$ cat config.mk
export PLATFORM = asap7
export DESIGN_NAME = dds_freq_meter_flat
export DESIGN_NICKNAME = d
export VERILOG_FILES = /design/src/rtl/dds_freq_meter_if.sv /design/src/rtl/dds_freq_meter.sv /design/src/flat_wrapper.sv
export SDC_FILE = /design/constraint.sdc
export NUM_CORES = 1
export LEC_CHECK = 0
export ABC_AREA = 1
export BUFFER_PORTS_ARGS = -buffer_cell BUFx2_ASAP7_75t_R
export CORE_MARGIN = 1
export CORE_UTILIZATION = 30
export CORNER = TC
export DETAILED_ROUTE_END_ITERATION = 8
export PLACE_DENSITY_LB_ADDON = 0.1
export SLEW_MARGIN = 40
export SYNTH_ARGS = -nofsm -noshare
export SYNTH_HDL_FRONTEND = slang
export SYNTH_SLANG_ARGS = --single-unit
export TNS_END_PERCENT = 10
$ cat constraint.sdc
# times in ps, capacitances in fF
create_clock -name clk -period 382 [get_ports clk]
set_clock_uncertainty 15 [all_clocks]
set_input_delay 19.1 -clock clk [delete_from_list [all_inputs] [get_ports clk]]
set_output_delay 19.1 -clock clk [all_outputs]
set_load 1 [all_outputs]
$ cat src/rtl/dds_freq_meter_if.sv
// ----------------------------------------------------------------------------
// dds_freq_meter_if
// Bundles the sample stream, the enable and the result handshake of the
// DDS frequency meter.
//   master : the meter (consumes en/din/meas_ready, drives the result)
//   slave  : the environment (drives en/din/meas_ready, consumes the result)
// Signals:
//   en          measurement enable
//   din         offset-binary sample, one per clock
//   f_est       recovered frequency word
//   period      clocks between the last two crossings in the gate
//   no_sig      result produced by ARM timeout
//   meas_valid  result available
//   meas_ready  consumer accepts the result
// ----------------------------------------------------------------------------
interface dds_freq_meter_if #(
    parameter int DATA_W   = 8,
    parameter int F_WORD_N = 32,
    parameter int PER_W    = 16
);
    logic                en;
    logic [DATA_W-1:0]   din;
    logic [F_WORD_N-1:0] f_est;
    logic [PER_W-1:0]    period;
    logic                no_sig;
    logic                meas_valid;
    logic                meas_ready;

    modport master (
        input  en, din, meas_ready,
        output f_est, period, no_sig, meas_valid
    );

    modport slave (
        output en, din, meas_ready,
        input  f_est, period, no_sig, meas_valid
    );
endinterface

$ cat src/rtl/dds_freq_meter.sv
// ----------------------------------------------------------------------------
// dds_freq_meter
// Recovers the DDS frequency control word from a periodic offset-binary
// waveform. Rising midscale crossings (Schmitt trigger) are counted over a
// gate of 2^GATE_LOG2 clocks; the count shifted left by F_WORD_N-GATE_LOG2
// is the frequency word. The clock count of the last full period in the gate
// is reported alongside. Results leave through a valid/ready handshake.
// Ports:
//   clk  system clock, one sample per cycle
//   rst  asynchronous active-high reset
//   bus  dds_freq_meter_if.master (en, din, f_est, period, no_sig,
//        meas_valid, meas_ready)
// ----------------------------------------------------------------------------
module dds_freq_meter #(
    parameter int DATA_W    = 8,
    parameter int F_WORD_N  = 32,
    parameter int GATE_LOG2 = 16,
    parameter int HYST      = 4,
    parameter int PER_W     = 16
) (
    input logic              clk,
    input logic              rst,
    dds_freq_meter_if.master bus
);
    typedef enum logic [1:0] {IDLE, ARM, GATE, HOLD} state_t;

    localparam int SHIFT = F_WORD_N - GATE_LOG2;
    localparam int MID   = 2 ** (DATA_W - 1);
    localparam logic [DATA_W-1:0]    HI_TH    = DATA_W'(MID + HYST);
    localparam logic [DATA_W-1:0]    LO_TH    = DATA_W'(MID - HYST);
    localparam logic [GATE_LOG2-1:0] TMR_LAST = '1;

    state_t                state_q, state_d;
    logic                  sig_hi_q, sig_hi_d;
    logic                  sig_prev_q, sig_prev_d;
    logic [GATE_LOG2-1:0]  tmr_q, tmr_d;
    logic [GATE_LOG2:0]    xcnt_q, xcnt_d;
    logic [PER_W-1:0]      per_cnt_q, per_cnt_d;
    logic [PER_W-1:0]      last_per_q, last_per_d;
    logic [F_WORD_N-1:0]   f_est_q, f_est_d;
    logic [PER_W-1:0]      period_q, period_d;
    logic                  no_sig_q, no_sig_d;
    logic                  valid_q, valid_d;

    logic                  xing;
    logic [PER_W-1:0]      per_inc;
    logic [GATE_LOG2:0]    xcnt_fin;

    function automatic logic [PER_W-1:0] sat_inc(input logic [PER_W-1:0] v);
        return (v == '1) ? v : v + 1'b1;
    endfunction

    always_comb begin
        // Schmitt trigger: inside the band the previous decision is held.
        sig_hi_d = sig_hi_q;
        if (bus.din >= HI_TH) begin
            sig_hi_d = 1'b1;
        end else if (bus.din <= LO_TH) begin
            sig_hi_d = 1'b0;
        end
        sig_prev_d = sig_hi_q;
        xing       = sig_hi_q & ~sig_prev_q;

        // Period count including the current cycle, and crossing count
        // including a crossing on the current cycle (matters on the last
        // gate cycle, where the result is loaded in the same cycle).
        per_inc  = sat_inc(per_cnt_q);
        xcnt_fin = xcnt_q + {{GATE_LOG2{1'b0}}, xing};

        state_d    = state_q;
        tmr_d      = tmr_q;
        xcnt_d     = xcnt_q;
        per_cnt_d  = per_cnt_q;
        last_per_d = last_per_q;
        f_est_d    = f_est_q;
        period_d   = period_q;
        no_sig_d   = no_sig_q;
        valid_d    = valid_q;

        case (state_q)
            IDLE: begin
                if (bus.en) begin
                    state_d = ARM;
                    tmr_d   = '0;
                end
            end
            // tmr counts ARM cycles here and gate cycles in GATE.
            ARM: begin
                if (!bus.en) begin
                    state_d = IDLE;
                    tmr_d   = '0;
                end else if (xing) begin
                    state_d    = GATE;
                    tmr_d      = '0;
                    xcnt_d     = '0;
                    per_cnt_d  = '0;
                    last_per_d = '0;
                end else if (tmr_q == TMR_LAST) begin
                    state_d  = HOLD;
                    tmr_d    = '0;
                    f_est_d  = '0;
                    period_d = '0;
                    no_sig_d = 1'b1;
                    valid_d  = 1'b1;
                end else begin
                    tmr_d = tmr_q + 1'b1;
                end
            end
            GATE: begin
                if (!bus.en) begin
                    state_d    = IDLE;
                    tmr_d      = '0;
                    xcnt_d     = '0;
                    per_cnt_d  = '0;
                    last_per_d = '0;
                end else begin
                    tmr_d     = tmr_q + 1'b1;
                    per_cnt_d = xing ? '0 : per_inc;
                    if (xing) begin
                        xcnt_d     = xcnt_fin;
                        last_per_d = per_inc;
                    end
                    if (tmr_q == TMR_LAST) begin
                        state_d  = HOLD;
                        f_est_d  = F_WORD_N'(xcnt_fin) << SHIFT;
                        period_d = xing ? per_inc : last_per_q;
                        no_sig_d = 1'b0;
                        valid_d  = 1'b1;
                    end
                end
            end
            HOLD: begin
                if (bus.meas_ready) begin
                    valid_d = 1'b0;
                    tmr_d   = '0;
                    state_d = bus.en ? ARM : IDLE;
                end
            end
            default: state_d = IDLE;
        endcase
    end

    always_ff @(posedge clk or posedge rst) begin
        if (rst) begin
            state_q    <= IDLE;
            sig_hi_q   <= 1'b0;
            sig_prev_q <= 1'b0;
            tmr_q      <= '0;
            xcnt_q     <= '0;
            per_cnt_q  <= '0;
            last_per_q <= '0;
            f_est_q    <= '0;
            period_q   <= '0;
            no_sig_q   <= 1'b0;
            valid_q    <= 1'b0;
        end else begin
            state_q    <= state_d;
            sig_hi_q   <= sig_hi_d;
            sig_prev_q <= sig_prev_d;
            tmr_q      <= tmr_d;
            xcnt_q     <= xcnt_d;
            per_cnt_q  <= per_cnt_d;
            last_per_q <= last_per_d;
            f_est_q    <= f_est_d;
            period_q   <= period_d;
            no_sig_q   <= no_sig_d;
            valid_q    <= valid_d;
        end
    end

    assign bus.f_est      = f_est_q;
    assign bus.period     = period_q;
    assign bus.no_sig     = no_sig_q;
    assign bus.meas_valid = valid_q;
endmodule

$ cat src/flat_wrapper.sv
// flat-port wrapper written by rule: the top's interface ports become plain ports
module dds_freq_meter_flat 
#(
    parameter int DATA_W    = 8,
    parameter int F_WORD_N  = 32,
    parameter int GATE_LOG2 = 16,
    parameter int HYST      = 4,
    parameter int PER_W     = 16
)
  (clk, rst, bus_en, bus_din, bus_meas_ready, bus_f_est, bus_period, bus_no_sig, bus_meas_valid);
  dds_freq_meter_if #(.DATA_W(DATA_W), .F_WORD_N(F_WORD_N), .PER_W(PER_W)) bus_i ();
  input logic clk;
  input logic rst;
  input wire logic [$bits(bus_i.en)-1:0] bus_en;
  input wire logic [$bits(bus_i.din)-1:0] bus_din;
  input wire logic [$bits(bus_i.meas_ready)-1:0] bus_meas_ready;
  output wire logic [$bits(bus_i.f_est)-1:0] bus_f_est;
  output wire logic [$bits(bus_i.period)-1:0] bus_period;
  output wire logic [$bits(bus_i.no_sig)-1:0] bus_no_sig;
  output wire logic [$bits(bus_i.meas_valid)-1:0] bus_meas_valid;
  assign bus_i.en = bus_en;
  assign bus_i.din = bus_din;
  assign bus_i.meas_ready = bus_meas_ready;
  assign bus_f_est = bus_i.f_est;
  assign bus_period = bus_i.period;
  assign bus_no_sig = bus_i.no_sig;
  assign bus_meas_valid = bus_i.meas_valid;
  dds_freq_meter #(.DATA_W(DATA_W), .F_WORD_N(F_WORD_N), .GATE_LOG2(GATE_LOG2), .HYST(HYST), .PER_W(PER_W)) u_core (.clk(clk), .rst(rst), .bus(bus_i));
endmodule
==> impl_metrics.tcl, run 1 <==
set metrics [dict create \
    vdd_drop_max_uv 1770 \
    dieHeight_um 19.2 \
    core_um2 291 \
    p_per_area_mw_per_mm2 6910 \
    die_area_um2 368 \
    max_cap_violations 0 \
    routabilityCongestion 0.532 \
    area_growth_pct 16.6 \
    cts_inserted_buffers 9 \
    vias 5896 \
    setup_tns_ps 0 \
    timing.final.crit_share 0.901 \
    ys_ff_latch 102 \
    start_kind "flip-flop" \
    first_pass_iters 3 \
    maxSlewHeadroom 0.593 \
    synth_warnings 1 \
    cts_setup_buffers 0 \
    initialDrtViolationCount 81 \
    overflow 0 \
    endpoint_kind "flip-flop" \
    routed_wl_um 1840 \
    hold_violations 0 \
    r2r-end "u_core.bus.f_est[22]" \
    die_x_um 19.2 \
    clock_path_buffers 2 \
    finalSetupViolations 0 \
    insertion_delay_ps 70 \
    htree_levels 3 \
    tightest_slew_ps 130 \
    antennaDiodeCount 0 \
    ios 62 \
    path_class "flip-flop to flip-flop" \
    yosys.cell_types.count 33 \
    grt_pass1_wl_um 2930 \
    netlist_area_um2 88.7 \
    status "finished, final reports clean" \
    cp_data_required_time_ps 420 \
    dp_hpwl_um 1330 \
    seq_area_frac_synth 0.436 \
    p_leak_nw 73.3 \
    fin_ws_ps 37.9 \
    regToRegSetupSlack_ps 38 \
    synth_area_per_cell_um2 0.140 \
    placementRows 63 \
    ys.flop_type "DFFASRHQNx1" \
    cts.clk_slew.worst_paths_ps 32 \
    fin_nets 815 \
    rsz0062_at_grt "false" \
    min_path_type "input port to flip-flop" \
    track_usage 0.0624 \
    initial_utilization 0.305 \
    first_global_vias 5565 \
    dpl_cell_area_um2 99.5 \
    synthArstFlopShare 1.00 \
    min_period_ps 344 \
    worstHoldStart "bus_meas_ready" \
    cp_data_arrival_time_ps 382 \
    min_delay_worst_endpoint "u_core.bus.meas_valid" \
    setup.worst_path.start "u_core.tmr_q[5]" \
    numPortBuffers 45 \
    antenna_left 0 \
    r2r_cells 10 \
    root_buffer "BUFx4" \
    design_area_um2 103 \
    cts_tree "built" \
    drive_gt1_frac 0.205 \
    path_max_fanout 11 \
    place_ws_ps 39.2 \
    wl_per_cell_um 1.97 \
    hold_path_depth 6 \
    grt_max_degree 63 \
    vias_per_cell 6.31 \
    final_max_slew_viol_count 0 \
    syn_inst 634 \
    drcViolationCount 0 \
    fmax_mhz 2910 \
    clock-sinks 102 \
    reg2reg_from "u_core.tmr_q[5]" \
]
placed cells by master, fill, tap and decap left out, types with 10 or more instances in the layout:
cell,count
BUFx3,10
AND3x1,17
NAND2x1,68
TIELOx1,16
AND2x2,20
OAI21x1,61
AO21x1,18
NOR2x1,69
OAI22x1,18
AOI21x1,29
AO22x1,17
DFFASRHQNx1,102
XOR2x2,14
OR3x1,13
TIEHIx1,102
BUFx2,62
INVx1,85
sequential cells by signal, summed over array words and instances (netlist names):
signal and flops:
u_core.bus.f_est 16, u_core.bus.meas_valid 1, u_core.bus.no_sig 1, u_core.bus.period 16, u_core.last_per_q 16, u_core.per_cnt_q 16
u_core.sig_hi_q 1, u_core.sig_prev_q 1, u_core.state_q 2, u_core.tmr_q 16, u_core.xcnt_q 16
metrics by stage:
step	hold slack (ps)	util	std cells	total power, W
after global routing	1.07	0.355	934	0.000744
final	5.24	0.355	934	0.000714
after floorplan	1.57	-	750	0.000489
after CTS	1.35	0.354	932	0.000721
after detailed placement	20.3	0.342	899	0.000519
after global placement	20.5	0.342	899	0.000518
worst max-delay path by stage:
| stage | endpoint |
|---|---|
| after floorplan | u_core.bus.no_sig |
| after global placement | u_core.xcnt_q[10] |
| after detailed placement | u_core.bus.f_est[26] |
| after CTS | u_core.bus.period[2] |
| after global routing | u_core.bus.period[2] |
| final | u_core.bus.f_est[22] |
area by class of cell:
cell class | count | area [um2]
Timing Repair Buffer | 77 | 6.30
Inverter | 92 | 4.21
Tap cell | 126 | 3.67
Multi-Input combinational cell | 403 | 43.1
Fill cell | 1425 | 188
Sequential cell | 102 | 38.7
Clock inverter | 4 | 0.816
Clock buffer | 12 | 1.50
Tie cell | 118 | 5.16
per-layer routing:
| metal | part of all wire | wire (um) | track usage |
|---|---|---|---|
| M2 | 0.42 | 772 | 0.146 |
| M3 | 0.50 | 926 | 0.128 |
| M4 | 0.052 | 95 | 0.0153 |
| M5 | 0.025 | 46 | 0.0144 |
| M6 | 0 | 0 | 0 |
| M7 | 0 | 0 | 0 |
critical path, cell delays in order, from the launching register on:
cell and delay (ps):
DFFASRHQNx1 79, NOR2x2 22, NAND2x2 22, NOR2x2 16
NAND2x2 20, NOR2x2 24, NAND2x2 37, INVx4 14
BUFx3 30, NAND2x1 18, OA21x2 23
synth_stat cells, types with 2 or more instances:
library cell | number | area (um2)
AND2x2 | 20 | 1.75
OR3x1 | 13 | 1.14
AO32x1 | 7 | 0.816
NOR2x2 | 9 | 1.31
OAI22x1 | 18 | 2.62
NAND2x2 | 7 | 1.02
NOR3x1 | 5 | 0.802
OA21x2 | 7 | 0.714
AND4x1 | 2 | 0.204
NAND2x1 | 68 | 5.95
NAND3x1 | 5 | 0.802
AND3x1 | 17 | 1.49
BUFx2 | 29 | 2.11
OAI21x1 | 61 | 7.12
AOI21x1 | 29 | 3.38
DFFASRHQNx1 | 102 | 38.7
BUFx3 | 5 | 0.437
XOR2x2 | 14 | 2.25
INVx3 | 3 | 0.219
OR4x1 | 6 | 0.612
AO21x1 | 18 | 1.57
INVx1 | 86 | 3.76
INVx2 | 2 | 0.117
XNOR2x2 | 3 | 0.481
OR2x2 | 6 | 0.525
AO22x1 | 17 | 2.23
NOR2x1 | 69 | 6.04
logic make-up (layout without fill, tap and decap cells):
group,count (synthesis),in the layout,synth area share
AOI/OAI and AO/OA,158,158,0.210
DFF,102,102,0.436
and+or+nand+nor,228,228,0.245
buffers and inverters,127,185,0.0776
xor gates and xnor gates,17,17,0.0307
other,2,118,0.000986
report_power, final:
| group | internal, W | switching [W] |
|---|---|---|
| clock network | 0.0000799 | 0.000118 |
| logic | 0.0000835 | 0.000143 |
| registers | 0.000251 | 0.0000392 |
| total | 0.000414 | 0.000300 |
what timing repair did:
item / CTS / global route
endpoints found under the hold margin: 47 / 0
resized for setup: 0 / 0
hold buffers: 17 / 0
(Power assumes the default switching activity.)
==> run 2: changes to the inputs <==
--- a/config.mk
+++ b/config.mk
@@ -5,7 +5,6 @@
 export SDC_FILE = /design/constraint.sdc
 export NUM_CORES = 1
 export LEC_CHECK = 0
-export ABC_AREA = 1
 export BUFFER_PORTS_ARGS = -buffer_cell BUFx2_ASAP7_75t_R
 export CORE_MARGIN = 1
 export CORE_UTILIZATION = 30
==> run 2 against run 1 <==
  * Sequential cell count is the same
  * Design area decreased by 5.3%
  * Sequential share of layout area grew 2.1 points
  * Via count grew 3.8%
  * First-iteration DRC count rose by 64%
  * Register-to-register slack lost 23 ps
  * Sequential power is 24% lower
  * Wire length grew 2.6%
  * Critical endpoint is now u_core.bus.f_est[31]
  * Total power is 30% lower
==> impl_metrics.tcl, run 2 <==
set metrics [dict create \
    min_period_ps 367 \
    area_growth_pct 16.2 \
    path_max_fanout 21 \
    netlist.area_leader.share 0.459 \
    seq_area_frac_synth 0.459 \
    syn_inst 576 \
    synth_warnings 1 \
    initial_utilization 0.307 \
    grt_max_degree 48 \
    drive_gt1_frac 0.274 \
    antennaDiodeCount 0 \
    p_int_w 0.000318 \
    ys_ff_latch 102 \
    clock_path_buffers 2 \
    fmax_mhz 2730 \
    busiest_layer "M2" \
    wl_m2_um 800 \
    cts_tree "built" \
    p_leak_nw 73.1 \
    setup_tns_ps 0 \
    regToRegSetupSlack_ps 15 \
    multi_input_area_um2 38.6 \
    wl_m4_um 109 \
    htree_levels 3 \
    max_cap_violations 0 \
    fin_nets 754 \
    hold_violations 0 \
    yosysMostFrequentCell "DFFASRHQNx1" \
    wl_m3_um 925 \
    tightest_slew_ps 166 \
    track_usage 0.0660 \
    clock-sinks 102 \
    routed_wl_um 1890 \
    overflow 0 \
    start_kind "flip-flop" \
    hold-worst-slack_ps 3.72 \
    ys_top_cells_by_area "DFFASRHQNx1 46%, OAI22x1 5.0%, AO21x1 5.0%" \
    vias 6119 \
    endpoint_kind "flip-flop" \
    path_class "flip-flop to flip-flop" \
    grt_use_m2 0.158 \
    status "finished, final reports clean" \
    power_frac_comb 0.189 \
    m4_usage 0.0151 \
    drcViolationCount 0 \
    yosys.cell_types.count 36 \
    timing.final.crit_share 0.961 \
    vias_per_cell 7.04 \
    worstHoldStart "bus_meas_ready" \
    netlist_area_um2 84.3 \
    placementRows 61 \
    routabilityCongestion 0.545 \
    insertion_delay_ps 68 \
    hold_path_depth 5 \
    synthArstFlopShare 1.00 \
    power.share.clock 0.372 \
    finalPower_w 0.000502 \
    seq_area_um2 38.7 \
    r2r_cells 6 \
    die_area_um2 352 \
    numPortBuffers 45 \
    yosysTopAreaCell "DFFASRHQNx1" \
    final_max_slew_viol_count 0 \
    r2r-end "u_core.bus.f_est[31]" \
    first_global_vias 5633 \
    first_pass_iters 4 \
    ios 62 \
    dp_hpwl_um 1340 \
    synth_area_per_cell_um2 0.146 \
    reg2reg_from "u_core.tmr_q[4]" \
    wl_per_cell_um 2.17 \
    grtUsagem3 0.132 \
    maxSlewHeadroom 0.481 \
    layout_common_cells "102 x DFFASRHQNx1, 102 x TIEHIx1, 65 x INVx1" \
    switchingPower_w 0.000184 \
    min_delay_worst_endpoint "u_core.state_q[1]" \
    cts_inserted_buffers 9 \
    ys.flop_type "DFFASRHQNx1" \
    fill_cells 1409 \
    grt_pass1_wl_um 2950 \
    rsz0062_at_grt "false" \
    cp_data_arrival_time_ps 417 \
    synthTopCellsByCount "102 x DFFASRHQNx1, 66 x INVx1, 48 x AO21x1" \
    vdd_drop_max_uv 1850 \
    cts.clk_slew.worst_paths_ps 33 \
    initialDrtViolationCount 133 \
    core_um2 275 \
    min_path_type "input port to flip-flop" \
    die_x_um 18.8 \
    cts_setup_buffers 0 \
    finalSetupViolations 0 \
    root_buffer "BUFx4" \
    switching_share 0.367 \
    antenna_left 0 \
    seqPwrFrac 0.439 \
    dieHeight_um 18.8 \
    cp_data_required_time_ps 432 \
    p_per_area_mw_per_mm2 5120 \
]
[run 2: cell type report]
type                            count  share of cell area
Timing Repair Buffer               91              0.0723
Clock buffer                       11              0.0132
Tap cell                          122              0.0363
Inverter                           66              0.0298
Clock inverter                      5             0.00699
Sequential cell                   102               0.395
Multi-Input combinational cell    354               0.394
Tie cell                          118              0.0527
[run 2: per-stage QoR]
stage	setup slack (ps)	instance area, um2	std cells	util
final	15.1	98.0	869	0.357
after global placement	25.1	94.9	838	0.345
after floorplan	31.1	89.4	692	-
after CTS	14.2	98.0	869	0.357
after global routing	0.982	98.0	869	0.357
after detailed placement	21.6	94.9	838	0.345
[run 2: how the worst max path moves through the flow]
stage                         start                   end  slack [ps]
finish              u_core.tmr_q[4]  u_core.bus.f_est[31]          15
global route        u_core.tmr_q[4]  u_core.bus.f_est[31]           1
CTS                 u_core.tmr_q[4]  u_core.bus.f_est[31]          14
detailed placement  u_core.tmr_q[4]  u_core.bus.f_est[31]          22
global placement    u_core.tmr_q[4]       u_core.tmr_q[3]          25
floorplan           u_core.tmr_q[0]     u_core.state_q[0]          31
[run 2: power by group through the flow]
stage,clock network [W],logic (W),registers [W]
final,0.000187,0.0000948,0.000221
after global routing,0.000200,0.000101,0.000221
after CTS,0.000191,0.0000948,0.000221
after detailed placement,0,0.0000920,0.000227
after global placement,0,0.0000915,0.000227
after floorplan,0,0.0000803,0.000227
[run 2: what timing repair did]
item                       in CTS  in global routing
hold endpoints to repair       63                  0
gates resized for setup         0                  0
setup endpoints to repair       0                  6
hold buffers                   15                  0
[run 2: cells by family after synthesis]
family	count (synthesis)	share of synthesized area
AOI/OAI and AO/OA	182	0.248
and+or+nand+nor	149	0.166
other	2	0.00104
buffers and inverters	118	0.0825
DFF	102	0.459
xor gates and xnor gates	23	0.0437
[run 2: routing by layer]
metal	vias to the layer above	part of all wire
M1	2239	-
M2	3556	0.42
M3	270	0.49
M4	54	0.058
M5	0	0.028
M6	0	0
M7	-	0
[run 2: critical path: stages, from the launching register on]
cell         delay (ps)
DFFASRHQNx1          79
OR4x1                53
OR4x1                64
NOR2x2               44
NAND2x1              22
BUFx3                36
AO32x1               40
==> run 3: changes to the inputs <==
==> constraint.sdc (replaced) <==
# times in ps, capacitances in fF
create_clock -name clk -period 340 [get_ports clk]
set_clock_uncertainty 15 [all_clocks]
set_input_delay 17 -clock clk [delete_from_list [all_inputs] [get_ports clk]]
set_output_delay 17 -clock clk [all_outputs]
set_load 1 [all_outputs]
==> run 3 against run 2 <==
  * Core utilization up 0.77 points
  * Total power up 9.1%
  * Sequential power up 12%
  * Combinational power up 20%
  * Register-to-register slack worse by 3 ps
  * Worst hold slack better by 0.64 ps
  * Fmax up 12%
  * Setup slack worse by 2.6 ps
==> impl_metrics.tcl, run 3 (synthesis gave the netlist of run 2 again) <==
set metrics [dict create \
    status "finished, final reports clean" \
    antennaDiodeCount 0 \
    grt_max_degree 37 \
    seqPwrFrac 0.451 \
    fin_ws_ps 12.5 \
    placementRows 61 \
    wl_m4_um 101 \
    drcViolationCount 0 \
    switching_share 0.360 \
    path_buf_inv 1 \
    cp_slowest_stage_delay_ps 70 \
    cp_data_required_time_ps 377 \
    cts_resized 0 \
    wl_per_cell_um 2.16 \
    seq_area_um2 38.7 \
    setup_tns_ps 0 \
    layout_common_cells "102 x DFFASRHQNx1, 102 x TIEHIx1, 65 x INVx1" \
    antenna_left 0 \
    r2r_cells 6 \
    clock-sinks 102 \
    hold_violations 0 \
    endpoint_kind "flip-flop" \
    die_x_um 18.8 \
    dieHeight_um 18.8 \
    cts_tree "built" \
    fin_nets 777 \
    crit_path_top_delay_cell "DFFASRHQNx1" \
    rsz0062_at_grt "false" \
    cts_hold_buffers 16 \
    vdd_drop_max_uv 1830 \
    clock_path_buffers 2 \
    numPortBuffers 45 \
    overflow 0 \
    drive_gt1_frac 0.296 \
    first_global_vias 5734 \
    track_usage 0.0673 \
    ios 62 \
    start_kind "flip-flop" \
    place_ws_ps 16.1 \
    vias_per_cell 6.98 \
    fill_cells 1372 \
    path_class "flip-flop to flip-flop" \
    tightest_slew_ps 125 \
    min_period_ps 328 \
    dp_hpwl_um 1380 \
    final_max_slew_viol_count 0 \
    root_buffer "BUFx4" \
    switchingPower_w 0.000197 \
    path_max_fanout 13 \
    wl_m3_um 954 \
    fmax_mhz 3050 \
    p_int_w 0.000351 \
    power_frac_comb 0.208 \
    crit_family "simple AND/OR/NAND/NOR gates" \
    wl_m2_um 813 \
    core_um2 275 \
    die_area_um2 352 \
    htree_levels 3 \
    max_cap_violations 0 \
    initialDrtViolationCount 222 \
    cts_inserted_buffers 9 \
    timing.final.crit_share 0.963 \
    insertion_delay_ps 68 \
    min_path_type "input port to flip-flop" \
    cts.clk_slew.worst_paths_ps 31 \
    routabilityCongestion 0.565 \
    cp_cell_sequence "OR4x1, OR4x2, NOR2x2, BUFx3, AND4x1, AO21x1" \
    cp_data_arrival_time_ps 365 \
    vias 6215 \
    initial_utilization 0.307 \
    routed_wl_um 1920 \
    area_growth_pct 18.7 \
    multi_input_area_um2 38.6 \
    maxSlewHeadroom 0.609 \
    grt_pass1_wl_um 3000 \
    design_area_um2 100 \
    p_per_area_mw_per_mm2 5470 \
    dpl_cell_area_um2 97.5 \
    hold_path_depth 4 \
    cts_setup_buffers 0 \
    finalSetupViolations 0 \
    p_leak_nw 78.4 \
    cp.depth 6 \
    first_pass_iters 4 \
    power.share.clock 0.341 \
]
-- run 3: changes by cell type in the layout (fill, tap and decap cells not counted), sizes merged --
cell     before  now
BUF         102  125
CKINVDC       1    0
INV          70   69
-- run 3: final timing paths --
kind,slack [ps],from,endpoint
max in group asynchronous,214,rst,u_core.bus.f_est[22]
min in group asynchronous,8,rst,u_core.per_cnt_q[8]
setup / recovery,12,u_core.tmr_q[3],u_core.bus.f_est[22]
setup reg to reg,12,u_core.tmr_q[3],u_core.bus.f_est[22]
hold reg to reg,41,u_core.last_per_q[7],u_core.last_per_q[7]
hold / removal,4,bus_en,u_core.bus.f_est[22]
-- run 3: final cells by class --
type / instances / share of cell area
inverter: 66 / 0.0291
multi-input combinational: 354 / 0.386
tie: 118 / 0.0516
tap: 122 / 0.0355
clock buffer: 11 / 0.0119
sequential: 102 / 0.386
timing repair buffer: 114 / 0.0972
clock inverter: 3 / 0.00248
-- run 3: power by group through the flow --
| stage | registers (W) | logic (W) | clock network [W] |
|---|---|---|---|
| after floorplan | 0.000255 | 0.0000902 | 0 |
| after global placement | 0.000255 | 0.000110 | 0 |
| after detailed placement | 0.000255 | 0.000110 | 0 |
| after CTS | 0.000247 | 0.000114 | 0.000192 |
| after global routing | 0.000248 | 0.000120 | 0.000202 |
| final | 0.000247 | 0.000114 | 0.000187 |
-- run 3: routing by layer --
| metal | vias up | share of wire | track usage |
|---|---|---|---|
| M7 | - | 0 | 0 |
| M6 | 0 | 0 | 0 |
| M5 | 0 | 0.028 | 0.0191 |
| M4 | 53 | 0.053 | 0.0111 |
| M3 | 285 | 0.50 | 0.137 |
| M2 | 3594 | 0.42 | 0.162 |
| M1 | 2283 | - | - |
-- run 3: through the flow --
| step | power, W | hold slack (ps) | util | cells |
|---|---|---|---|---|
| floorplan | 0.000345 | 9.90 | - | 692 |
| global placement | 0.000364 | 27.6 | 0.355 | 860 |
| detailed placement | 0.000365 | 27.5 | 0.355 | 860 |
| CTS | 0.000554 | 0.289 | 0.364 | 890 |
| global route | 0.000570 | 1.51 | 0.364 | 890 |
| finish | 0.000548 | 4.36 | 0.364 | 890 |
-- run 3: tightest hold or removal path: stages --
cell and delay (ps):
BUFx2 16, BUFx2 32, AND4x1 23, AO21x1 17
